$ cat src/rtl/noc_ingress_buffer.sv
// Ingress flit buffer: filters invalid control codes, queues data flits and routes the head
// either to the next hop unmodified or to the local bucket after single-error correction.
module noc_ingress_buffer #(
  parameter int         DEPTH   = 4,
  parameter logic [3:0] NODE_ID = 4'h0
) (
  input  logic                     clk,
  input  logic                     reset,
  input  logic                     in_valid,
  output logic                     in_ready,
  input  logic [10:0]              in_data,
  input  logic [1:0]               in_ctrl,
  output logic                     fwd_valid,
  input  logic                     fwd_ready,
  output logic [10:0]              fwd_data,
  output logic                     local_valid,
  input  logic                     local_ready,
  output logic [10:0]              local_data,
  output logic [7:0]               err_count,
  output logic [7:0]               drop_count,
  output logic [$clog2(DEPTH):0]   fifo_count
);

  localparam int AW = $clog2(DEPTH);
  localparam int CW = AW + 1;

  logic [10:0]   mem_q [DEPTH];
  logic [AW-1:0] wr_ptr_q, wr_ptr_d, rd_ptr_q, rd_ptr_d;
  logic [CW-1:0] count_q, count_d;
  logic [7:0]    err_q, err_d, drop_q, drop_d;
  logic          rdy_en_q;

  logic [10:0] head, flip;
  logic [2:0]  syn;
  logic        non_empty, is_local, accept, push, pop, local_xfer;

  assign head      = mem_q[rd_ptr_q];
  assign non_empty = (count_q != '0);
  assign is_local  = (head[3:0] == NODE_ID);

  // rdy_en_q keeps in_ready low while reset is held and for the cycle it releases
  assign in_ready    = rdy_en_q && (count_q < CW'(DEPTH));
  assign fwd_valid   = non_empty && !is_local;
  assign local_valid = non_empty && is_local;

  assign syn = {head[7] ^ head[8] ^ head[9] ^ head[10],
                head[5] ^ head[6] ^ head[9] ^ head[10],
                head[4] ^ head[6] ^ head[8] ^ head[10]};
  assign flip       = (syn != 3'd0) ? (11'd1 << (4'(syn) + 4'd3)) : 11'd0;
  assign fwd_data   = head;
  assign local_data = head ^ flip;

  assign accept     = in_valid && in_ready;
  assign push       = accept && (in_ctrl == 2'd2);
  assign local_xfer = local_valid && local_ready;
  assign pop        = (fwd_valid && fwd_ready) || local_xfer;

  always_comb begin
    count_d  = count_q;
    wr_ptr_d = wr_ptr_q;
    rd_ptr_d = rd_ptr_q;
    err_d    = err_q;
    drop_d   = drop_q;
    if (push && !pop)
      count_d = count_q + 1'b1;
    else if (!push && pop)
      count_d = count_q - 1'b1;
    if (push)
      wr_ptr_d = wr_ptr_q + 1'b1;
    if (pop)
      rd_ptr_d = rd_ptr_q + 1'b1;
    if (local_xfer && (syn != 3'd0) && (err_q != 8'hFF))
      err_d = err_q + 8'd1;
    if (accept && (in_ctrl != 2'd2) && (drop_q != 8'hFF))
      drop_d = drop_q + 8'd1;
  end

  always_ff @(posedge clk or posedge reset) begin
    if (reset) begin
      count_q  <= '0;
      wr_ptr_q <= '0;
      rd_ptr_q <= '0;
      err_q    <= '0;
      drop_q   <= '0;
      rdy_en_q <= 1'b0;
    end else begin
      count_q  <= count_d;
      wr_ptr_q <= wr_ptr_d;
      rd_ptr_q <= rd_ptr_d;
      err_q    <= err_d;
      drop_q   <= drop_d;
      rdy_en_q <= 1'b1;
    end
  end

  // Storage needs no reset: an entry is only read once count_q covers it
  always_ff @(posedge clk) begin
    if (push)
      mem_q[wr_ptr_q] <= in_data;
  end

  assign err_count  = err_q;
  assign drop_count = drop_q;
  assign fifo_count = count_q;

endmodule

$ cat config.mk
export PLATFORM = asap7
export DESIGN_NAME = noc_ingress_buffer
export DESIGN_NICKNAME = d
export VERILOG_FILES = /design/src/rtl/noc_ingress_buffer.sv
export SDC_FILE = /design/constraint.sdc
export NUM_CORES = 1
export LEC_CHECK = 0
export ABC_CLOCK_PERIOD_IN_PS = 400
export BUFFER_PORTS_ARGS = -buffer_cell BUFx4_ASAP7_75t_R
export CORE_MARGIN = 3
export CORE_UTILIZATION = 45
export CORNER = TC
export DETAILED_ROUTE_END_ITERATION = 8
export PLACE_DENSITY = 0.69
export SETUP_SLACK_MARGIN = 40.0
export SYNTH_ARGS = -nofsm -noshare
export SYNTH_HDL_FRONTEND = slang
export SYNTH_SLANG_ARGS = --single-unit
$ cat constraint.sdc
# times in ps, capacitances in fF
create_clock -name clk -period 400 [get_ports clk]
set_clock_uncertainty 20 [all_clocks]
set_input_delay 40 -clock clk [delete_from_list [all_inputs] [get_ports clk]]
set_output_delay 40 -clock clk [all_outputs]
set_load 2 [all_outputs]
Yosys cells after proc, flatten, opt, wreduce, memory -nomap -nowiden:

Memories as Yosys holds them, arrays and structs flattened.
Cells that the tools add are included.

* logic and storage cells: 56
* memories kept: 1
* bits in latches: 0
* output and inout port bits: 44
* bits of input ports: 18
* bits in registers: 24
* memory bits (writable): 44
* bits in read-only memories: 0

* muxes and demuxes: 5
* reductions and logical operators: 21
* div/mod/pow operators: 0
* equality and inequality tests: 4
* order comparisons: 1
* bitwise operators: 10
* add/subtract/negate cells: 7
* shift operators: 1
* multiply operators: 0

Memories
* mem_q: words 4, bits a word 11, read ports 1, clocked after memory_dff 0, wr ports 1, line 27 `logic [10:0] mem_q [DEPTH];`

Operator list (count)
* adder 8 x 1 -> 8 bit, second input constant: 2
* inequality test 8 bit, second input constant: 2
* logical AND 1 bit: 13
* 2-to-1 mux 11 bit: 1
* left shift 1 x 4 -> 11 bit, first input constant: 1
* bitwise XOR 11 bit: 1
* bitwise XOR 1 bit: 9
* 2-to-1 mux 3 bit: 2
* nonzero test 3 bit: 2
* adder 2 x 1 -> 2 bit, second input constant: 2
* adder 3 x 2 -> 4 bit, second input constant: 1
* zero test 4 bit: 1
* adder 3 x 1 -> 3 bit, second input constant: 1
* zero test 1 bit: 3
* < comparator 3 bit, second input constant: 1
* subtractor 3 x 1 -> 3 bit, second input constant: 1
* == test 2 bit, second input constant: 1
* 2-to-1 mux 1 bit: 2
* inequality test 2 bit, second input constant: 1
* nonzero test 2 bit: 1
* logical OR 1 bit: 1

Logic depth before layout (Yosys ltp):

Gate-level depths: netlist (run 1).
An unclocked memory read counts as a cell.

* depth in word-level cells: 9
* gate-level depth with buffers: 10
* depth with buffers taken out: 7

Worst setup path after synthesis (run 1):

Ideal clock, no wire load.

* kind: register to output
* start: register rd_ptr_q[1]
* end: output port local_data[8]
* stages on the path, launching flop included: 11
* required time: 340.0 ps
* path slack: -2.7 ps
* arrival time: 342.7 ps
* buffers on the path: 3
* cell sequence: DFFASRHQNx1 > BUFx4f > INVx3 > BUFx4f > OA211x2 > NOR2x1 > XNOR2x2 > XNOR2x2 > BUFx2 > AND3x1 > XNOR2x2

* word-level cells in the longest chain between the ends: 8
* elaborated cells on any way between the ends: 15
* those cells by class: add/sub (1); shift (1); mux (1); bitwise (10); reduce/logical (1); memory (1)

RTL lines
* start, declared: line 28 `logic [AW-1:0] wr_ptr_q, wr_ptr_d, rd_ptr_q, rd_ptr_d;`
* start signal, assigned: line 89 `rd_ptr_q <= rd_ptr_d;`
* memory read (4 x 11 bit) *
* bitwise XOR 1 bit, on equally long branches (3 in series): line 48, 46, 47
* adder 3 x 2 -> 4 bit: line 49 `assign flip = (syn != 3'd0) ? (11'd1 << (4'(syn) + 4'd3)) : 11'd0;`
* left shift 1 x 4 -> 11 bit: line 49
* 2-to-1 mux 11 bit: line 49
* bitwise XOR 11 bit *: line 51 `assign local_data = head ^ flip;`
* end, declared: line 18 `output logic [10:0] local_data,`

Mark *: on every way between the ends. The rest lies on a longest branch, timed or not.

Worst setup path after layout (run 1):

* start: register rd_ptr_q[0]
* end: output port local_data[7]

The elaborated chain is that of the path after synthesis.

==> results of run 1 <==
synthesized netlist by cell type, drive strengths merged:
cell,number,area (µm²)
XOR2,2,0.321
AOI21,2,0.233
OR5,3,0.350
AND3,7,0.612
DFFHQN,44,12.8
AND5,2,0.233
INV,49,2.22
NAND2,15,1.31
OR2,9,0.787
AO211,12,2.80
AO21,46,4.02
AOI211,9,1.57
OA211,24,2.80
DFFASRHQN,24,9.10
OR3,10,0.875
AND4,1,0.102
XNOR2,29,4.72
AO221,2,0.292
TIEHI,1,0.0437
OAI21,2,0.233
NOR2,56,4.90
BUF,22,2.07
NOR3,1,0.160
OA21,5,0.510
OR4,7,0.714
AND2,19,1.78
worst register-to-register path, stage delays in order, from the launching register on:
cell,delay [ps]
DFFASRHQNx1,71
BUFx3,29
BUFx12f,19
BUFx6f,16
BUFx12f,17
NAND2x1,10
OA211x2,36
OR4x1,46
BUFx3,25
OA21x2,28
OR4x1,39
OA21x2,20
XNOR2x2,29
metal layers:
layer | GRT usage | vias up
M1 | - | 1555
M2 | 0.0986 | 1981
M3 | 0.0856 | 157
M4 | 0.0211 | 41
M5 | 0.0176 | 0
M6 | 0 | 0
M7 | 0 | -
state kept, by name, summed over array words and instances, names as in the netlist:
name / flops
mem_q: 44
drop_count: 8
err_count: 8
fifo_count: 3
rd_ptr_q: 2
wr_ptr_q: 2
rdy_en_q: 1
layout make-up:
cell class | instances | area, µm² | share of cell area
clock buffers | 13 | 1.55 | 0.0217
repair buffers | 111 | 12.0 | 0.168
clock inverters | 3 | 0.219 | 0.00307
flip-flops and latches | 68 | 21.9 | 0.308
well taps | 80 | 2.33 | 0.0327
inverters | 49 | 2.30 | 0.0323
tie cells | 25 | 1.09 | 0.0153
multi-input cells | 263 | 29.9 | 0.419
final timing paths:
| kind | start | endpoint | slack (ps) | depth (start not counted) |
|---|---|---|---|---|
| setup / recovery | rd_ptr_q[0]$_DFFE_PP0P_ | local_data[7] | -74 | 10 |
| max in group asynchronous | reset | rdy_en_q$_DFF_PP0_ | 312 | 2 |
| min in group asynchronous | reset | drop_count[4]$_DFFE_PP0P_ | 13 | 2 |
| hold reg to reg | drop_count[7]$_DFFE_PP0P_ | drop_count[7]$_DFFE_PP0P_ | 39 | 1 |
| setup reg to reg | rd_ptr_q[0]$_DFFE_PP0P_ | fifo_count[1]$_DFFE_PP0P_ | -20 | 12 |
| hold / removal | in_data[4] | mem_q[2][4]$_DFFE_PP_ | 3 | 3 |
kinds of logic (layout without fill, tap and decap cells):
group                  Yosys count  count (layout)  synth area share
buffers and inverters           71             176            0.0771
AO/OA/AOI/OAI                  102             102             0.224
flip-flops                      68              68             0.394
other                            1              25          0.000787
AND/OR/NAND/NOR                130             130             0.213
XOR/XNOR                        31              31            0.0907
metrics by stage:
step / area, µm² / worst slack [ps] / hold WS, ps / TNS [ps]
2_1_floorplan: 56.9 / 5.32 / 28.2 / 0
3_3_place_gp: 64.9 / -6.63 / 39.7 / -27.5
3_5_place_dp: 64.9 / -11.0 / 40.1 / -60.3
4_1_cts: 68.6 / -78.3 / 1.20 / -620
5_1_grt: 71.3 / -88.4 / 0.0966 / -914
6_report: 71.3 / -73.6 / 2.84 / -711
where the power goes:
group / internal (µW) / leakage (µW) / switching, µW
combinational: 598 / 0.0458 / 428
clock: 72.7 / 0.00216 / 72.3
sequential: 318 / 0.0140 / 66.7
repair_timing:
item                       CTS  global route
hold buffers                11             3
pin swaps                    8            16
hold endpoints to repair    44             4
setup endpoints to repair   23            34
gates cloned                 0             2
gates resized for setup     25            40
setup buffers                5            10
==> results by group, run 1 <==
Setup path
  – Crit path max-delay family: compound AO/OA/AOI/OAI gates
  – Startpoint Class: register
  – Crit Path Class: register to output port
  – Critical path peak fanout: 19
  – Most used cell, CP: BUFx6f
  – Worst path bufs/invs: 4
  – Crit path required time: 340 ps
  – Worst EP arrival: 414 ps
  – Slowest CP cell: DFFASRHQNx1
  – Slowest stage delay, CP: 73 ps
  – Worst path cell trace: BUFx6f -> INVx8 -> BUFx6f -> AOI21x1 -> AO221x1 -> OA211x2 -> OR4x1 -> NOR2x1 -> XNOR2x2 -> BUFx6f
  – CP Capture Type: output port

GRT
  – GRT overflow: 0
  – First-pass GRT wire length: 1760 µm
  – Largest net degree at the start of global routing: 25
  – Vias in the first global route: 3577
  – Total Routing Usage GR: 0.0456

Timing
  – Endpoints failing hold: 0
  – Slew Limit Fails: 0
  – Setup Viol. Count Final: 21
  – Tcrit/Tclk final: 1.18
  – Slew of the pin with the lowest slew margin: 204 ps
  – Max frequency: 2.11 GHz
  – RSZ-0062 raised after global routing: yes
  – Relative slew slack: 0.362
  – Setup ws final: -73.6 ps
  – Period minus WS final: 474 ps

Clock tree
  – CTS tree: done
  – Max clock buf depth: 2
  – Latest clock arrival within the worst-skew pair: 64 ps
  – Clk slew on worst S/H paths: 23 ps
  – Clk root buf: BUFx4
  – Sink Count: 68
  – CTS HTree Levels: 3
  – CTS Buf Count: 9

Route
  – DRT Pass-1 Iters: 3
  – Remaining DRCs: 0
  – DR iter-0 viols: 55
  – Wire length per cell: 1.83 µm
  – Routed vias: 3734
  – Wl on M2: 440 µm
  – Top sig layer: M5
  – M4 wire len: 102 µm
  – M3 wire len: 530 µm
  – ANT nets after route: 0
  – Drt total wl: 1120 µm
  – DR vias/cell: 6.10

Floorplanning
  – Die height: 17.1 µm
  – Die width: 17.1 µm
  – Initial Util: 0.465
  – Core Region: 120 µm²
  – Die area: 293 µm²
  – I/O Pins: 62
  – Rows: 40

Final layout
  – Most frequent cells in the layout: NOR2x1 (54), BUFx4 (53), AO21x1 (46)
  – Filler cells: 637
  – Area Growth Syn to Fin: 28.2%
  – Fin nets: 545
  – Fraction of layout cells with a size suffix above 1: 0.432
  – N_diodes: 0
  – Most common cell after layout, fill and taps aside: NOR2x1
  – Non-filler cells, final: 612
  – Final Util: 0.596

Power and ir drop
  – Pwr Density: 21800 nW/µm²
  – Power Total: 1560 µW
  – Leakage power total: 0.0619 µW
  – Max VDD drop: 0.0180 V

Placed design
  – Port-buffer cells: 61
  – Dpl hpwl: 858 µm
  – Cells after DPL: 565
  – GPL Wtd Cong: 0.529

Synth
  – Register area share after synthesis: 0.394
  – Synth Register Bits: 68
  – Unique masters post-synth: 34
  – Post-synthesis cell count: 403
  – Synthesized area per cell: 0.138 µm²
  – Post-Synthesis Cell Area: 55.6 µm²
  – Syn. warnings: 1

Outcome
  – Status: complete, but fails checks
  – Failing checks: negative setup slack

Job
  – MaxCap Viol Count: 0

Min path
  – Worst hold path type: primary input to register
Note: power is estimated with default switching activity, not from simulation.
==> inputs of run 2 (changes only) <==
--- a/config.mk
+++ b/config.mk
@@ -5,6 +5,7 @@
 export SDC_FILE = /design/constraint.sdc
 export NUM_CORES = 1
 export LEC_CHECK = 0
+export ABC_AREA = 1
 export ABC_CLOCK_PERIOD_IN_PS = 400
 export BUFFER_PORTS_ARGS = -buffer_cell BUFx4_ASAP7_75t_R
 export CORE_MARGIN = 3
==> results by group, run 2 <==
Outcome
  – Status: complete, but fails checks
  – Failing checks: negative setup slack

Clock tree
  – CTS Buf Count: 9
  – Max clock buf depth: 2
  – Sink Count: 68
  – Clk root buf: BUFx4
  – CTS tree: done
  – CTS HTree Levels: 3
  – Clk slew on worst S/H paths: 22 ps
  – Latest clock arrival within the worst-skew pair: 62 ps

Setup path
  – Worst Setup SP: rd_ptr_q[1]$_DFFE_PP0P_
  – Worst path bufs/invs: 3
  – Critical path peak fanout: 9
  – Slowest stage delay, CP: 74 ps
  – Crit Path Class: register to output port
  – R2R Setup Slk: -7 ps
  – R2r endpoint: err_count[3]$_DFFE_PP0P_
  – Worst Reg2Reg Path Length in Cells: 12
  – CP Capture Type: output port
  – Worst EP arrival: 407 ps
  – Startpoint Class: register
  – Crit path max-delay family: XOR/XNOR gates
  – Worst path cell trace: BUFx6f -> BUFx6f -> OAI21x1 -> OAI22x1 -> XNOR2x2 -> XNOR2x2 -> NAND2x2 -> NOR2x1 -> XOR2x2 -> BUFx4
  – Crit path required time: 340 ps
  – Slowest CP cell: DFFASRHQNx1
  – Worst reg2reg startpoint: rd_ptr_q[1]$_DFFE_PP0P_

Route
  – ANT nets after route: 0
  – Routed vias: 3811
  – DRT Pass-1 Iters: 3
  – Remaining DRCs: 0
  – Wire length per cell: 1.74 µm
  – Drt total wl: 1130 µm
  – DR iter-0 viols: 51
  – DR vias/cell: 5.86

Synth
  – Count leader, synth: NOR2x1
  – Prevailing post-synth register cell: DFFHQNx1
  – Top post-synthesis cells by area: DFFHQNx1 (22%), DFFASRHQNx1 (16%), NOR2x1 (13%)
  – Top cells by count, synth: NOR2x1 (89), AO21x1 (52), DFFHQNx1 (44)
  – Register area share after synthesis: 0.380
  – Post-synth top area cell: DFFHQNx1
  – Synthesized area per cell: 0.136 µm²
  – Syn. warnings: 1
  – Post-synthesis cell count: 424
  – Synth Register Bits: 68
  – Unique masters post-synth: 31
  – Post-Synthesis Cell Area: 57.7 µm²
  – Post-synth top area share: 0.222
  – Async SR Flop Fraction: 0.353

Floorplanning
  – Core Region: 125 µm²
  – Initial Util: 0.462
  – Die area: 300 µm²
  – Die width: 17.3 µm
  – Die height: 17.3 µm
  – I/O Pins: 62
  – Rows: 41

Timing
  – Tcrit/Tclk final: 1.17
  – Max frequency: 2.14 GHz
  – Setup Viol. Count Final: 16
  – Endpoints failing hold: 0
  – Setup ws final: -67.0 ps
  – RSZ-0062 raised after global routing: yes
  – Relative slew slack: 0.354
  – Period minus WS final: 467 ps
  – Slew Limit Fails: 0
  – Slew of the pin with the lowest slew margin: 207 ps
  – Fin Hold WS: 3.80 ps

GRT
  – GRT overflow: 0
  – M2 Use GR: 0.0926
  – Vias in the first global route: 3717
  – Grt peak-use layer: M3
  – First-pass GRT wire length: 1830 µm
  – Total Routing Usage GR: 0.0471
  – GR Util M3: 0.0955
  – Largest net degree at the start of global routing: 25
  – Routing usage on M4: 0.0216

Min path
  – Hold path cells: 3
  – Worst Hold Path EP: mem_q[1][2]$_DFFE_PP_
  – Hold_sp: in_data[2]
  – Worst hold path type: primary input to register

Final layout
  – Most common cell after layout, fill and taps aside: NOR2x1
  – Most frequent cells in the layout: NOR2x1 (81), BUFx4 (62), AO21x1 (52)
  – Fraction of layout cells with a size suffix above 1: 0.370
  – Fin nets: 581
  – N_diodes: 0
  – Filler cells: 673
  – Max reg flops: 44
  – Largest Register: mem_q
  – Area Growth Syn to Fin: 29.8%

Placed design
  – Dpl hpwl: 890 µm
  – GPL Wtd Cong: 0.513
  – Place WS: -11.5 ps
  – Port-buffer cells: 61

Job
  – MaxCap Viol Count: 0
## run 2: how the worst max path moves through the flow
stage | to | slack [ps] | depth (start not counted)
after floorplan | local_data[9] | 11 | 10
after global placement | local_data[6] | -7 | 10
after detailed placement | fifo_count[0]$_DFFE_PP0P_ | -12 | 13
after CTS | local_data[6] | -70 | 12
after global routing | local_data[4] | -85 | 12
final | local_data[4] | -67 | 10
## run 2: per-stage QoR
stage	TNS [ps]	instances	utilization	instance area [µm²]
5_1_grt	-762	650	0.600	74.9
4_1_cts	-508	642	0.593	74.1
6_report	-497	650	0.600	74.9
3_5_place_dp	-50.4	607	0.550	68.7
2_1_floorplan	0	448	-	59.1
3_3_place_gp	-25.4	607	0.550	68.7
## run 2: worst reg2reg max path, stage delays in order, from the launching register on
cell and delay [ps]:
DFFASRHQNx1 74, INVx3 26, BUFx6f 29, NOR2x2 13, OAI22x1 27, XNOR2x2 42, XNOR2x2 41, NOR2x2 20
BUFx6f 21, AOI21x1 13, BUFx6f 29, NAND3x1 17, NAND2x1 18
## run 2: routing by layer
metal	wire, µm	up-vias	share of wire
M1	-	1593	-
M5	65	2	0.058
M6	0	0	0
M2	409	2031	0.36
M3	565	129	0.50
M7	0	-	0
M4	89	56	0.079
## run 2: final cells by class
class	count	area (µm²)	share of cell area
repair buffers	124	12.9	0.172
clock inverters	2	0.146	0.00195
clock buffers	14	1.81	0.0241
inverters	44	2.14	0.0286
flip-flops and latches	68	21.9	0.293
tie cells	25	1.09	0.0146
well taps	82	2.39	0.0319
multi-input cells	291	32.5	0.434
## run 2: kinds of logic after synthesis
family | after synthesis | share of synthesized area
AO/OA/AOI/OAI | 107 | 0.195
XOR/XNOR | 29 | 0.0816
buffers and inverters | 64 | 0.0781
flip-flops | 68 | 0.380
other | 1 | 0.000758
AND/OR/NAND/NOR | 155 | 0.265
## run 2: what timing repair did
item,CTS,global route
hold buffers,11,6
pin swaps,26,6
endpoints found under the setup margin,32,36
hold endpoints to repair,44,14
setup buffers,8,2
resized for setup,33,8
Power of run 2 is left out: the tool's default activity adds up to more than one toggle a clock period on the data nets, which glitch-free logic cannot reach.
